`config.mk`:
```
export PLATFORM = ihp-sg13g2
export DESIGN_NAME = lavanderia_scheduler_flat
export DESIGN_NICKNAME = d
export VERILOG_FILES = /design/src/rtl/lavanderia_scheduler_if.sv /design/src/rtl/lavanderia_scheduler.sv /design/src/flat_wrapper.sv
export SDC_FILE = /design/constraint.sdc
export NUM_CORES = 1
export LEC_CHECK = 0
export BUFFER_PORTS_ARGS = -buffer_cell sg13g2_buf_4
export CORE_MARGIN = 20
export CORE_UTILIZATION = 60
export DETAILED_ROUTE_END_ITERATION = 10
export PLACE_DENSITY = 0.93
export SKIP_CTS_REPAIR_TIMING = 1
export SYNTH_ARGS = -nofsm -noshare
export SYNTH_HDL_FRONTEND = slang
export SYNTH_SLANG_ARGS = --single-unit
```
`constraint.sdc`:
```
create_clock -name clk -period 2.35 [get_ports clk]
set_clock_uncertainty 0.1 [all_clocks]
set_input_delay 0.235 -clock clk [delete_from_list [all_inputs] [get_ports clk]]
set_output_delay 0.235 -clock clk [all_outputs]
set_load 0.02 [all_outputs]
```
`src/rtl/lavanderia_scheduler_if.sv`:
```
// Kiosk-to-scheduler request bus: per-kiosk valid/service code in, grant/reject back.
interface lavanderia_scheduler_if #(
  parameter int NUM_REQ = 2
);
  logic [NUM_REQ-1:0]   req_valid;
  logic [2*NUM_REQ-1:0] req_svc;
  logic [NUM_REQ-1:0]   req_ready;
  logic [NUM_REQ-1:0]   req_reject;

  modport master (output req_valid, output req_svc, input req_ready, input req_reject);
  modport slave  (input req_valid, input req_svc, output req_ready, output req_reject);
endinterface

```
`src/rtl/lavanderia_scheduler.sv`:
```
// Round-robin arbitration of paid kiosk requests onto one dryer and one washer,
// each driven by a two-state FSM with a down-counting duration timer.
module lavanderia_scheduler #(
  parameter int NUM_REQ      = 2,
  parameter int DRY_CYCLES   = 30,
  parameter int WASH_CYCLES  = 40,
  parameter int HEAVY_CYCLES = 90
) (
  input  logic                   clk,
  input  logic                   rst,
  lavanderia_scheduler_if.slave  req,
  output logic                   secado,
  output logic                   lavado,
  output logic                   lavado_pesado,
  output logic                   done_dry,
  output logic                   done_wash,
  output logic [7:0]             served_count
);

  localparam int PTR_W = (NUM_REQ > 1) ? $clog2(NUM_REQ) : 1;
  localparam int TMR_W = $clog2(HEAVY_CYCLES + 1);

  localparam logic [1:0] SVC_NONE  = 2'b00;
  localparam logic [1:0] SVC_DRY   = 2'b01;
  localparam logic [1:0] SVC_HEAVY = 2'b11;

  localparam logic [TMR_W-1:0] DRY_LOAD   = TMR_W'(DRY_CYCLES - 1);
  localparam logic [TMR_W-1:0] WASH_LOAD  = TMR_W'(WASH_CYCLES - 1);
  localparam logic [TMR_W-1:0] HEAVY_LOAD = TMR_W'(HEAVY_CYCLES - 1);

  typedef enum logic {
    M_IDLE = 1'b0,
    M_RUN  = 1'b1
  } mach_state_t;

  mach_state_t        dry_state, dry_state_next;
  mach_state_t        wash_state, wash_state_next;
  logic [TMR_W-1:0]   dry_timer, dry_timer_next;
  logic [TMR_W-1:0]   wash_timer, wash_timer_next;
  logic               wash_heavy, wash_heavy_next;
  logic [PTR_W-1:0]   ptr, ptr_next;
  logic [7:0]         count;

  logic               dry_free, wash_free;
  logic [NUM_REQ-1:0] eligible;
  logic [2*NUM_REQ-1:0] elig_dbl, elig_rot;
  logic               grant_vld;
  logic [PTR_W-1:0]   grant_idx;
  logic [1:0]         grant_svc;
  int                 scan_idx;

  assign dry_free  = (dry_state == M_IDLE);
  assign wash_free = (wash_state == M_IDLE);

  // Eligibility and rejection are purely combinational on the held request.
  always_comb begin
    eligible       = '0;
    req.req_reject = '0;
    for (int i = 0; i < NUM_REQ; i++) begin
      if (req.req_valid[i] && (req.req_svc[2*i +: 2] != SVC_NONE)) begin
        eligible[i] = (req.req_svc[2*i +: 2] == SVC_DRY) ? dry_free : wash_free;
      end
      req.req_reject[i] = !rst && req.req_valid[i] && (req.req_svc[2*i +: 2] == SVC_NONE);
    end
  end

  // Rotate eligibility so bit 0 is the kiosk under the pointer, then take the first set bit.
  assign elig_dbl = {eligible, eligible};
  assign elig_rot = elig_dbl >> ptr;

  always_comb begin
    grant_vld = 1'b0;
    grant_idx = '0;
    scan_idx  = 0;
    if (!rst) begin
      for (int k = 0; k < NUM_REQ; k++) begin
        if (!grant_vld && elig_rot[k]) begin
          grant_vld = 1'b1;
          scan_idx  = int'(ptr) + k;
          if (scan_idx >= NUM_REQ) scan_idx = scan_idx - NUM_REQ;
          grant_idx = PTR_W'(scan_idx);
        end
      end
    end
  end

  always_comb begin
    req.req_ready = '0;
    grant_svc     = SVC_NONE;
    for (int i = 0; i < NUM_REQ; i++) begin
      if (grant_vld && (grant_idx == PTR_W'(i))) begin
        req.req_ready[i] = 1'b1;
        grant_svc        = req.req_svc[2*i +: 2];
      end
    end
  end

  always_comb begin
    ptr_next = ptr;
    if (grant_vld) begin
      ptr_next = (grant_idx == PTR_W'(NUM_REQ - 1)) ? '0 : grant_idx + 1'b1;
    end
  end

  always_comb begin
    dry_state_next = dry_state;
    dry_timer_next = dry_timer;
    case (dry_state)
      M_IDLE: begin
        if (grant_vld && (grant_svc == SVC_DRY)) begin
          dry_state_next = M_RUN;
          dry_timer_next = DRY_LOAD;
        end
      end
      M_RUN: begin
        if (dry_timer == '0) dry_state_next = M_IDLE;
        else                 dry_timer_next = dry_timer - 1'b1;
      end
      default: dry_state_next = M_IDLE;
    endcase
  end

  always_comb begin
    wash_state_next = wash_state;
    wash_timer_next = wash_timer;
    wash_heavy_next = wash_heavy;
    case (wash_state)
      M_IDLE: begin
        if (grant_vld && (grant_svc != SVC_DRY) && (grant_svc != SVC_NONE)) begin
          wash_state_next = M_RUN;
          wash_heavy_next = (grant_svc == SVC_HEAVY);
          wash_timer_next = (grant_svc == SVC_HEAVY) ? HEAVY_LOAD : WASH_LOAD;
        end
      end
      M_RUN: begin
        if (wash_timer == '0) wash_state_next = M_IDLE;
        else                  wash_timer_next = wash_timer - 1'b1;
      end
      default: wash_state_next = M_IDLE;
    endcase
  end

  always_ff @(posedge clk) begin
    if (rst) begin
      dry_state  <= M_IDLE;
      wash_state <= M_IDLE;
      dry_timer  <= '0;
      wash_timer <= '0;
      wash_heavy <= 1'b0;
      ptr        <= '0;
      count      <= '0;
    end else begin
      dry_state  <= dry_state_next;
      wash_state <= wash_state_next;
      dry_timer  <= dry_timer_next;
      wash_timer <= wash_timer_next;
      wash_heavy <= wash_heavy_next;
      ptr        <= ptr_next;
      if (grant_vld) count <= count + 8'd1;
    end
  end

  assign secado        = (dry_state == M_RUN);
  assign lavado        = (wash_state == M_RUN) && !wash_heavy;
  assign lavado_pesado = (wash_state == M_RUN) && wash_heavy;
  assign done_dry      = (dry_state == M_RUN) && (dry_timer == '0);
  assign done_wash     = (wash_state == M_RUN) && (wash_timer == '0);
  assign served_count  = count;

endmodule

```
`src/flat_wrapper.sv`:
```
// flat-port wrapper written by rule: the top's interface ports become plain ports
module lavanderia_scheduler_flat 
#(
  parameter int NUM_REQ      = 2,
  parameter int DRY_CYCLES   = 30,
  parameter int WASH_CYCLES  = 40,
  parameter int HEAVY_CYCLES = 90
)
  (clk, rst, secado, lavado, lavado_pesado, done_dry, done_wash, served_count, req_req_valid, req_req_svc, req_req_ready, req_req_reject);
  lavanderia_scheduler_if #(.NUM_REQ(NUM_REQ)) req_i ();
  input  logic clk;
  input  logic rst;
  output logic secado;
  output logic lavado;
  output logic lavado_pesado;
  output logic done_dry;
  output logic done_wash;
  output logic [7:0] served_count;
  input wire logic [$bits(req_i.req_valid)-1:0] req_req_valid;
  input wire logic [$bits(req_i.req_svc)-1:0] req_req_svc;
  output wire logic [$bits(req_i.req_ready)-1:0] req_req_ready;
  output wire logic [$bits(req_i.req_reject)-1:0] req_req_reject;
  assign req_i.req_valid = req_req_valid;
  assign req_i.req_svc = req_req_svc;
  assign req_req_ready = req_i.req_ready;
  assign req_req_reject = req_i.req_reject;
  lavanderia_scheduler #(.NUM_REQ(NUM_REQ), .DRY_CYCLES(DRY_CYCLES), .WASH_CYCLES(WASH_CYCLES), .HEAVY_CYCLES(HEAVY_CYCLES)) u_core (.clk(clk), .rst(rst), .req(req_i), .secado(secado), .lavado(lavado), .lavado_pesado(lavado_pesado), .done_dry(done_dry), .done_wash(done_wash), .served_count(served_count));
endmodule
```
### After elaboration in Yosys (flattened, before gate mapping)

Cells that the tools add are included.

| storage, ports and cells | value |
|---|---|
| bits of input ports | 8 |
| bits in registers | 26 |
| logic and storage cells | 89 |
| output and inout bits | 17 |

| cells by class | value |
|---|---|
| bitwise operators | 3 |
| order comparisons | 2 |
| multiplexer cells | 31 |
| shift-type cells | 1 |
| reductions and logical operators | 29 |
| add/subtract/negate cells | 7 |
| eq/ne operators | 9 |

Operator list:

| operator | number |
|---|---|
| $mux 7 | 5 |
| $pmux 7 s2 | 2 |
| $mux 1 | 20 |
| $logic_and 1x1->1 | 16 |
| $logic_not 7->1 | 2 |
| $sub 7x1->7 const B | 2 |
| $add 8x1->8 const B | 1 |
| $ne 2x2->1 const B | 4 |
| $eq 2x1->1 const B | 3 |
| $reduce_and 2->1 | 3 |
| $reduce_bool 2->1 | 3 |
| $logic_not 2->1 | 2 |
| $mux 2 | 2 |
| $pmux 1 s2 | 2 |
| $shr 4x1->2 | 1 |
| $logic_not 1->1 | 3 |
| $not 1->1 | 3 |
| $add 1x1->2 const B | 1 |
| $eq 2x2->1 const B | 1 |
| $ge 1x2->1 const B | 1 |
| $ge 2x2->1 const B | 1 |
| $ne 2x1->1 const B | 1 |
| $sub 1x1->1 const B | 2 |
| $add 1x1->1 const B | 1 |

### Longest topological paths before layout

Gate-level depths: netlist of run 1.

| logic depth | value |
|---|---|
| depth after elaboration | 19 |
| mapped depth | 8 |
| gate-level depth less buffers | 6 |

### Worst setup path after synthesis of run 1

No wires, ideal clock.

| timing | value |
|---|---|
| path kind | register to register |
| start point | register u_core.dry_state (netlist: u_core.secado) |
| end point | register u_core.dry_timer[1] |
| path buffers | 1 |
| clock period less this slack | 1388 ps |
| stages on the path, launching flop included | 7 |
| data required time | 2118 ps |
| library setup time | 132 ps |
| slack | 962 ps |
| data arrival time | 1157 ps |
| cell sequence | dfrbpq_1 -> buf_8 -> nand3b_1 -> nor4_2 -> or2_1 -> and2_1 -> a221oi_1 |

| on the way | value |
|---|---|
| word-level cells in the longest chain between the ends | 18 |
| elaborated cells on any way between the ends | 26 |
| those cells by class | eq/ne: 3; shift: 1; mux: 14; bitwise: 2; reduce/logical: 6 |

RTL lines:

| item | RTL line | text |
|---|---|---|
| from (decl) | lavanderia_scheduler.sv:36 | `mach_state_t dry_state, dry_state_next;` |
| from (signal assigned) | lavanderia_scheduler.sv:153 | `dry_state <= dry_state_next;` |
| $not 1->1 | lavanderia_scheduler.sv:52, lavanderia_scheduler.sv:108 |  |
| $mux 1 | lavanderia_scheduler.sv:61 | `eligible[i] = (req.req_svc[2*i +: 2] == SVC_DRY) ? dry_free : wash_free;` |
| $mux 1 | lavanderia_scheduler.sv:60 | `if (req.req_valid[i] && (req.req_svc[2*i +: 2] != SVC_NONE)) begin` |
| $shr 4x1->2 | lavanderia_scheduler.sv:69 | `assign elig_rot = elig_dbl >> ptr;` |
| $mux 1 | lavanderia_scheduler.sv:77 | `if (!grant_vld && elig_rot[k]) begin` |
| $mux 1 | lavanderia_scheduler.sv:75 | `if (!rst) begin` |
| $logic_not 1->1 | lavanderia_scheduler.sv:77 |  |
| $logic_and 1x1->1 | lavanderia_scheduler.sv:77 |  |
| $mux 1 | lavanderia_scheduler.sv:77 |  |
| $mux 1 | lavanderia_scheduler.sv:75 |  |
| $not 1->1 | lavanderia_scheduler.sv:91 | `if (grant_vld && (grant_idx == PTR_W'(i))) begin` |
| $logic_and 1x1->1 | lavanderia_scheduler.sv:91 |  |
| $mux 2 (2 in series) | lavanderia_scheduler.sv:91 |  |
| $eq 2x1->1 | lavanderia_scheduler.sv:110 | `if (grant_vld && (grant_svc == SVC_DRY)) begin` |
| $logic_and 1x1->1 | lavanderia_scheduler.sv:110 |  |
| $ne 2x2->1 (no line) | n/a |  |
| $reduce_and 2->1 (no line) | n/a |  |
| to (signal assigned) | lavanderia_scheduler.sv:155 | `dry_timer <= dry_timer_next;` |
| to (decl) | lavanderia_scheduler.sv:38 | `logic [TMR_W-1:0] dry_timer, dry_timer_next;` |

Parallel ways exist; a longest one is shown, timed or not. The select of a mux whose other input is x is not followed.
A chain may end at the register's enable or synchronous reset.

### Worst setup path in the final report of run 1

| timing | value |
|---|---|
| start point | register u_core.dry_state (netlist: u_core.secado) |
| end point | output done_dry |

| on the way | value |
|---|---|
| word-level cells in the longest chain between the ends | 1 |

RTL lines:

| item | RTL line | text |
|---|---|---|
| $logic_and 1x1->1 | lavanderia_scheduler.sv:166 | `assign done_dry = (dry_state == M_RUN) && (dry_timer == '0);` |
| to (decl) | flat_wrapper.sv:16 | `output logic done_dry;` |

Every way passes these cells.

==> metrics.md, run 1 <==
| Metric | Value |
|---|---|
| Total power divided by cell area | 279 nW/µm² |
| Leakage | 0.0799 µW |
| Maximum clock insertion buffer count | 2 |
| Iter 0 DRT Violations | 166 |
| Vias in the first global route | 1407 |
| Starting Density | 64.8% |
| Largest area contributor in the netlist | dfrbpq_1 |
| ANT cells | 0 |
| Metal3 Use GR | 8.90% |
| Gr ovfl total | 0 |
| Die height | 109 µm |
| Worst path cell trace | nand3b_1 > nor4_2 > buf_4 |
| Crit end category | output port |
| Area fraction of the dominant cell type after synthesis | 44.9% |
| Top post-synthesis cells by area | dfrbpq_1, nand2_1, nor2_1 |
| Worst Setup Slack, final | 723 ps |
| First-pass iteration count of the detailed router | 4 |
| Fmax | 0.615 GHz |
| Share of cells above drive strength 1 | 14.5% |
| Final wirelength | 5190 µm |
| Clk pin slew, worst setup/hold paths | 80 ps |
| Max-cap violation count | 0 |
| Worst slew pin tran | 364 ps |
| Die ar. | 11800 µm² |
| Metal2 usage | 16.9% |
| Top Family by Delay on Critical Path | simple AND/OR/NAND/NOR gates |
| Mapped Area | 2840 µm² |
| DP Worst Slack | 757 ps |
| # fillers | 201 |
| Tmin final | 1630 ps |
| GPL Wtd Cong | 0.529 |
| Syn Area/Cell | 15.3 µm² |
| WP data required | 2020 ps |
| Vias | 1426 |
| Slew HR | 85.5% |
| Post-route DRC violation count | 0 |
| Port Buffers | 24 |
| Most used DFF post-synth | dfrbpq_1 |
| Final std cells w/o fill | 242 |
| Netlist cell types | 29 |
| Worst path buffer plus inverter count | 1 |
| Final setup vio count | 0 |
| Clock Latency Late Sink | 200 ps |
| Initial antenna violation count | 0 |
| Post-route ant nets | 0 |
| Layout net count | 250 |
| Worst setup SP type | flop |
| HP Class | in -> reg |
| Multi-input logic area | 1430 µm² |
| Max-fanout violation count | 0 |
| Synth cell count leaders | dfrbpq_1, nand2_1, nor2_1, a21oi_1 |
| Tcrit/Tclk final | 69.2% |
| Slowest CP cell | nor4_2 |
| Final setup TNS | 0 ps |
| Cell area after layout | 3380 µm² |
| Critical Path AT | 1290 ps |
| Row count | 17 |
| Num CTS Buffers | 5 |
| Gr busiest metal | Metal2 |
| Worst vdd ir | 1630 µV |
| Metal3 wire length | 2040 µm |
| Drt wl/cell | 21.4 µm |
| Clock sinks | 26 |
| Boundary pin count | 25 |
| Dpl hpwl | 4210 µm |
| CTS tree | built |
| Vias per cell | 5.89 |
| Unrepaired setup endpoints after global routing | false |
| Max incr delay on CP | 320 ps |
| Final Max Slew Viols | 0 |
| Flip-flop and latch area | 1270 µm² |
| Total Routing Usage GR | 6.23% |
| #FFs+latches synth | 26 |
| Tap cells | 0 |
| Status | completed |
| Die W | 109 µm |
| Core region area | 4380 µm² |
| Synth-to-layout area growth | 18.9% |
| Pin count of the biggest net entering global routing | 9 |
| Placed cell count | 235 |
| CP Max Fanout | 7 |
| Dpl cell area | 3320 µm² |
| Critical path class | reg -> out |
| Metal4 WL | 259 µm |
| Ys Warns | 1 |
| H-tree levels | 2 |
| Metal4 usage | 0.241% |
| Cells after Synth | 186 |
| Hold Fails Final Rpt | 0 |
| Root Buffer Master | buf_2 |
| First-pass GRT wire length | 8430 µm |
| Metal2 Wirelength | 2880 µm |
| Cell with the most instances after synthesis | dfrbpq_1 |
| Sequential share of the synthesized area | 44.9% |
[area by class of cell]
cell class	count	area share [%]
Inverter	8	1.34
Tie cell	26	5.59
Sequential cell	26	37.7
Multi-Input combinational cell	146	42.3
Clock inverter	2	0.322
Clock buffer	5	1.34
Timing Repair Buffer	29	11.4
[power by group]
| part | internal, µW | switching [µW] |
|---|---|---|
| registers | 634 | 20.6 |
| logic | 65.2 | 85.9 |
| clock network | 45.5 | 90.3 |
[layout by cell type, fill, tap and decap left out, types with 3 or more instances in the layout]
cell       n
dfrbpq_1  26
tiehi     26
buf_4     24
nor2_1    23
nand2_1   23
a21oi_1   14
o21ai_1   11
nor3_1    11
inv_1      9
nor2b_1    7
a21o_1     7
a221oi_1   6
and2_1     5
xnor2_1    5
buf_2      5
buf_1      5
or2_1      4
and3_1     4
nand3_1    4
nand3b_1   3
nand2b_1   3
nor4_1     3
[worst paths after layout]
check,startpoint,endpoint,slack (ps),cells past startpoint
worst min register to register,u_core.dry_timer[6],u_core.dry_timer[6],210,2
worst max register to register,u_core.wash_state,u_core.wash_timer[3],750,7
worst max-delay path,u_core.secado,done_dry,720,3
worst min-delay path,rst,u_core.dry_timer[1],80,2
[worst reg2reg max path, delay by kind of cell (launching register included)]
family / cells / stage delay [ps]
buffers and inverters: 2 / 250
AOI/OAI and AO/OA: 2 / 420
DFF: 1 / 270
and+or+nand+nor: 3 / 450
[registers in the layout, summed over array words and instances, names as in the netlist]
name,flops
u_core.wash_heavy,1
u_core.wash_state,1
u_core.secado,1
u_core.dry_timer,7
u_core.ptr,1
u_core.served_count,8
u_core.wash_timer,7
[logic make-up (layout without fill, tap and decap cells)]
family                 after synthesis  count (layout)  share of synthesized area (%)
multiplexers                         2               2                           1.28
AND/OR/NAND/NOR                     93              93                           28.4
flip-flops                          26              26                           44.9
buffers and inverters               13              44                           4.60
XOR/XNOR                             7               7                           3.58
AO/OA/AOI/OAI                       44              44                           17.0
other                                1              26                          0.256
[layer usage]
layer	part of all wire, %	vias to the layer above
Metal4	5.0	0
Metal5	0	-
Metal1	-	752
Metal3	39	56
Metal2	56	618
[metrics by stage]
step	utilization [%]	hold slack, ps	power, µW
finish	77.1	76.6	942
global route	77.1	64.5	978
CTS	77.1	70.9	945
detailed placement	75.8	195	817
global placement	75.8	177	808
floorplan	-	161	773
Note: power is estimated with default switching activity, not from simulation.
==> inputs of run 2 (changes only) <==
--- a/config.mk
+++ b/config.mk
@@ -6,10 +6,11 @@
 export NUM_CORES = 1
 export LEC_CHECK = 0
 export BUFFER_PORTS_ARGS = -buffer_cell sg13g2_buf_4
+export CORE_ASPECT_RATIO = 0.75
 export CORE_MARGIN = 20
-export CORE_UTILIZATION = 60
+export CORE_UTILIZATION = 51
 export DETAILED_ROUTE_END_ITERATION = 10
-export PLACE_DENSITY = 0.93
+export PLACE_DENSITY = 0.84
 export SKIP_CTS_REPAIR_TIMING = 1
 export SYNTH_ARGS = -nofsm -noshare
 export SYNTH_HDL_FRONTEND = slang
==> constraint.sdc (replaced) <==
create_clock -name clk -period 1.3 [get_ports clk]
set_clock_uncertainty 0.1 [all_clocks]
set_input_delay 0.13 -clock clk [delete_from_list [all_inputs] [get_ports clk]]
set_output_delay 0.13 -clock clk [all_outputs]
set_load 0.02 [all_outputs]
==> run 2 against run 1 <==
The run now ends with negative setup slack unresolved. Clock power grew to 2.6 times the previous value. Global-route usage decreased by 0.23 points. Via count up 16%. First-iteration DRC count decreased by 58%. Critical path type unchanged.
==> metrics.md, run 2 (synthesis gave the netlist of run 1 again) <==
| Metric | Value |
|---|---|
| Max-cap violation count | 0 |
| Clock Latency Late Sink | 210 ps |
| Critical Path AT | 1110 ps |
| Core region area | 5200 µm² |
| CP Max Fanout | 5 |
| # fillers | 228 |
| Gr ovfl total | 0 |
| Max FFs per register | 8 |
| Share of cells above drive strength 1 | 24.2% |
| Max incr delay on CP | 220 ps |
| WHS Endpoint | u_core.ptr |
| Boundary pin count | 25 |
| Worst slew pin tran | 219 ps |
| Iter 0 DRT Violations | 70 |
| Vias in the first global route | 1515 |
| GPL Wtd Cong | 0.472 |
| Dpl hpwl | 4410 µm |
| Post-route ant nets | 0 |
| Pin count of the biggest net entering global routing | 9 |
| Crit end category | output port |
| Critical path class | reg -> out |
| Worst hold path depth | 3 |
| Total power | 1920 µW |
| Leakage | 0.106 µW |
| Die height | 105 µm |
| Port Buffers | 24 |
| R2R Path End | u_core.wash_timer[3] |
| Worst Setup Slack, final | -43.9 ps |
| Most frequent cells in the layout | buf_1, buf_4, tiehi, nand2_1, dfrbpq_1 |
| Synth-to-layout area growth | 38.0% |
| Reg2Reg Depth | 8 |
| Total power divided by cell area | 490 nW/µm² |
| Tap cells | 0 |
| WP data required | 1070 ps |
| Unrepaired setup endpoints after global routing | true |
| First-pass iteration count of the detailed router | 4 |
| Cell area after layout | 3920 µm² |
| Hold Fails Final Rpt | 0 |
| Worst vdd ir | 4110 µV |
| Max-fanout violation count | 0 |
| Clock sinks | 26 |
| HP Start | rst |
| Die ar. | 13200 µm² |
| Die W | 126 µm |
| First-pass GRT wire length | 8850 µm |
| Tmin final | 1340 ps |
| Status | finished, violations left |
| Worst path cell trace | nor3_2 > nor2b_2 > nand3b_1 > nor3_2 > buf_4 |
| Fmax | 0.744 GHz |
| Worst setup SP type | flop |
| Metal3 wire length | 2670 µm |
| Violated checks | negative setup slack |
| ANT cells | 0 |
| Initial antenna violation count | 0 |
| Most used cell, CP | nor3_2 |
| Drt wl/cell | 21.6 µm |
| Starting Density | 54.6% |
| Final Max Slew Viols | 0 |
| H-tree levels | 2 |
| Vias | 1648 |
| Slowest CP cell | dfrbpq_1 |
| Slew HR | 91.3% |
| Final std cells w/o fill | 293 |
| Vias per cell | 5.62 |
| Post-route DRC violation count | 0 |
| Maximum clock insertion buffer count | 2 |
| CTS tree | built |
| HP Class | in -> reg |
| Placed cell count | 258 |
| Total Routing Usage GR | 6.00% |
| Row count | 16 |
| Dpl cell area | 3490 µm² |
| Clk pin slew, worst setup/hold paths | 60 ps |
| Final wirelength | 6320 µm |
| R2R setup slack | -40 ps |
| Metal2 Wirelength | 3420 µm |
| Layout net count | 300 |
| Final setup TNS | -199 ps |
| Metal4 WL | 232 µm |
| Root Buffer Master | buf_4 |
| Most common cell after layout, fill and taps aside | buf_1 |
| Critical R2R Launch | u_core.secado |
| Tcrit/Tclk final | 103% |
| Final setup vio count | 8 |
| Num CTS Buffers | 5 |
-- run 2: report_power, final --
part	internal (µW)	switching, µW
Combinational	178	190
Sequential	1160	44.4
Clock	156	192
Total	1490	426
-- run 2: metrics by stage --
step	util [%]	hold slack, ps	worst slack (ps)
floorplan	-	161	-35.0
detailed placement	67.1	189	-34.2
global route	75.4	96.3	-119
finish	75.4	87.3	-43.9
global placement	67.1	179	8.11
CTS	68.9	-24.6	-153
-- run 2: area by class of cell --
class	count	area (µm²)	area share, %
multi-input combinational	146	1520	38.8
timing repair buffer	79	793	20.2
inverter	8	45.4	1.16
clock buffer	6	79.8	2.04
sequential	26	1280	32.7
clock inverter	2	10.9	0.278
tie	26	189	4.81
-- run 2: per-layer routing --
| metal | track usage [%] | vias up | part of all wire [%] |
|---|---|---|---|
| Metal5 | 0 | - | 0 |
| Metal4 | 0 | 0 | 3.7 |
| Metal3 | 9.61 | 44 | 42 |
| Metal2 | 15.1 | 744 | 54 |
| Metal1 | - | 860 | - |
-- run 2: worst max-delay path: cells and delay by family (launching register included) --
family	cells	cell delay [ps]
buffers and inverters	1	120
DFF	1	220
and+or+nand+nor	4	560
-- run 2: how the worst max path moves through the flow --
stage / start / end / slack (ps) / cells after the start
after CTS: u_core.secado / done_dry / -150 / 5
after global placement: u_core.wash_state / u_core.wash_timer[0] / 8 / 7
final: u_core.wash_timer[2] / done_wash / -40 / 5
after global routing: u_core.wash_timer[2] / done_wash / -120 / 5
after floorplan: u_core.secado / u_core.wash_timer[6] / -40 / 8
after detailed placement: u_core.wash_state / u_core.wash_timer[1] / -30 / 7
==> inputs of run 3 (changes only) <==
--- a/config.mk
+++ b/config.mk
@@ -11,7 +11,6 @@
 export CORE_UTILIZATION = 51
 export DETAILED_ROUTE_END_ITERATION = 10
 export PLACE_DENSITY = 0.84
-export SKIP_CTS_REPAIR_TIMING = 1
 export SYNTH_ARGS = -nofsm -noshare
 export SYNTH_HDL_FRONTEND = slang
 export SYNTH_SLANG_ARGS = --single-unit
==> run 3 against run 2 <==
The flow still finishes with violations (negative setup slack). Die area did not move. Flip-flop and latch count did not move. Clock-buffer cell count did not move. Sequential power barely moved. First-iteration DRC count fell by 7.1%. Sequential share of layout area rose by 0.81 points. Register-to-register slack improved by 30 ps. Via count fell by 2.2%. Hold slack got worse by 4.7 ps. Fmax rose by 2.1%. Global-route usage rose by 0.27 points. Critical path type unchanged. Largest cell class unchanged. Largest power group unchanged.
==> metrics.md, run 3 (synthesis gave the netlist of run 1 again) <==
| Metric | Value |
|---|---|
| Status | finished, violations left |
| Violated checks | negative setup slack |
| Reg2Reg Depth | 8 |
| Final wirelength | 5990 µm |
| Dpl hpwl | 4410 µm |
| Layout net count | 291 |
| Root Buffer Master | buf_4 |
| GPL Wtd Cong | 0.472 |
| Die ar. | 13200 µm² |
| Worst Setup Slack, final | -16.4 ps |
| Pin count of the biggest net entering global routing | 9 |
| Iter 0 DRT Violations | 65 |
| Clock sinks | 26 |
| Tcrit/Tclk final | 101% |
| Worst vdd ir | 2880 µV |
| Port Buffers | 24 |
| First-pass iteration count of the detailed router | 4 |
| Worst hold path depth | 3 |
| Fmax | 0.760 GHz |
| Critical Path AT | 1090 ps |
| Post-route DRC violation count | 0 |
| Initial antenna violation count | 0 |
| Gr ovfl total | 0 |
| Hold Fails Final Rpt | 0 |
| Max FFs per register | 8 |
| Clk pin slew, worst setup/hold paths | 50 ps |
| Psw | 410 µW |
| Share of cells above drive strength 1 | 21.5% |
| Num CTS Buffers | 5 |
| Row count | 16 |
| Final setup vio count | 3 |
| Drt wl/cell | 21.1 µm |
| Maximum clock insertion buffer count | 2 |
| Final std cells w/o fill | 284 |
| Slew HR | 89.2% |
| Switching share of power | 21.7% |
| R2R setup slack | -10 ps |
| Clock power share | 18.1% |
| Max-cap violation count | 0 |
| ANT cells | 0 |
| H-tree levels | 2 |
| First-pass GRT wire length | 9250 µm |
| Flop pwr share | 63.6% |
| Clock Latency Late Sink | 210 ps |
| R2R Path End | u_core.wash_timer[3] |
| HP Start | rst |
| Unrepaired setup endpoints after global routing | true |
| # fillers | 234 |
| Die height | 105 µm |
| Synth-to-layout area growth | 34.7% |
| Placed cell count | 258 |
| Die W | 126 µm |
| Vias in the first global route | 1562 |
| Most frequent cells in the layout | buf_1, buf_4, tiehi, nor2_1, dfrbpq_1 |
| CTS tree | built |
| Tap cells | 0 |
| Core region area | 5200 µm² |
| HP Class | in -> reg |
| WHS Endpoint | u_core.ptr |
| Most common cell after layout, fill and taps aside | buf_1 |
| Post-route ant nets | 0 |
| Worst setup SP type | flop |
| Leakage | 0.110 µW |
| Final setup TNS | -38.3 ps |
| Hold Slack | 82.6 ps |
| Critical path class | reg -> out |
| Max-fanout violation count | 0 |
| Total power divided by cell area | 494 nW/µm² |
| CP Max Fanout | 6 |
| Worst slew pin tran | 271 ps |
| Int Power | 1480 µW |
| Total Routing Usage GR | 6.27% |
| Vias per cell | 5.67 |
| Vias | 1611 |
| Tmin final | 1320 ps |
| Final Max Slew Viols | 0 |
| Critical R2R Launch | u_core.secado |
| Boundary pin count | 25 |
| Starting Density | 54.6% |
| Crit end category | output port |
| DP Worst Slack | -34.2 ps |
| Logic pwr share | 18.3% |
| WP data required | 1070 ps |
## run 3: cell count changes in the layout (fill, tap and decap cells not counted), moves of 2 or more
cell    before  now
nor2_2       4    1
nor3_1       5    7
buf_1       43   39
buf_2       11    6
nor2_1      19   22
nor3_2       6    4
## run 3: metrics by stage
| stage | power, µW | cell area (µm²) | util, % |
|---|---|---|---|
| finish | 1890 | 3820 | 73.6 |
| CTS | 1860 | 3660 | 70.5 |
| global route | 1970 | 3820 | 73.6 |
| detailed placement | 1500 | 3490 | 67.1 |
| floorplan | 1400 | 3020 | - |
| global placement | 1490 | 3490 | 67.1 |
## run 3: final cells by class
class                   instances  area (µm²)  share of cell area [%]
tie cells                      26         189                    4.93
inverters                       8        45.4                    1.19
clock buffers                   6        79.8                    2.09
flip-flops and latches         26        1280                    33.5
repair buffers                 70         719                    18.8
multi-input cells             146        1500                    39.2
clock inverters                 2        10.9                   0.285
## run 3: per-layer routing
layer | wire (µm) | track usage (%) | up-vias
Metal2 | 3230 | 16.0 | 718
Metal4 | 201 | 0 | 2
Metal1 | - | - | 841
Metal3 | 2550 | 9.88 | 50
Metal5 | 4 | 0 | -
## run 3: critical path: stages (launching register included)
cell and delay [ps]:
dfrbpq_2 210, buf_2 110, nand3b_1 150, nor4_2 180, buf_2 130, buf_4 100
## run 3: what timing repair did
item / in CTS / in global routing
gates cloned: 0 / 0
hold buffers: 1 / 0
gates resized for setup: 10 / 15
hold endpoints to repair: 2 / 0
pin swaps: 3 / 12
endpoints found under the setup margin: 14 / 22
setup buffers: 5 / 13
## run 3: how the worst max path moves through the flow
stage                            startpoint                    to  cells past startpoint
after global placement    u_core.wash_state  u_core.wash_timer[0]                      7
after global routing          u_core.secado              done_dry                      5
after detailed placement  u_core.wash_state  u_core.wash_timer[1]                      7
after floorplan               u_core.secado  u_core.wash_timer[6]                      8
final                         u_core.secado              done_dry                      5
after CTS                     u_core.secado      req_req_ready[1]                      7
## run 3: power groups by stage
stage | Combinational (µW) | Clock, µW | Sequential (µW)
6_report | 346 | 342 | 1200
2_1_floorplan | 198 | 0 | 1200
4_1_cts | 313 | 350 | 1190
5_1_grt | 379 | 388 | 1200
3_5_place_dp | 296 | 0 | 1210
3_3_place_gp | 287 | 0 | 1200
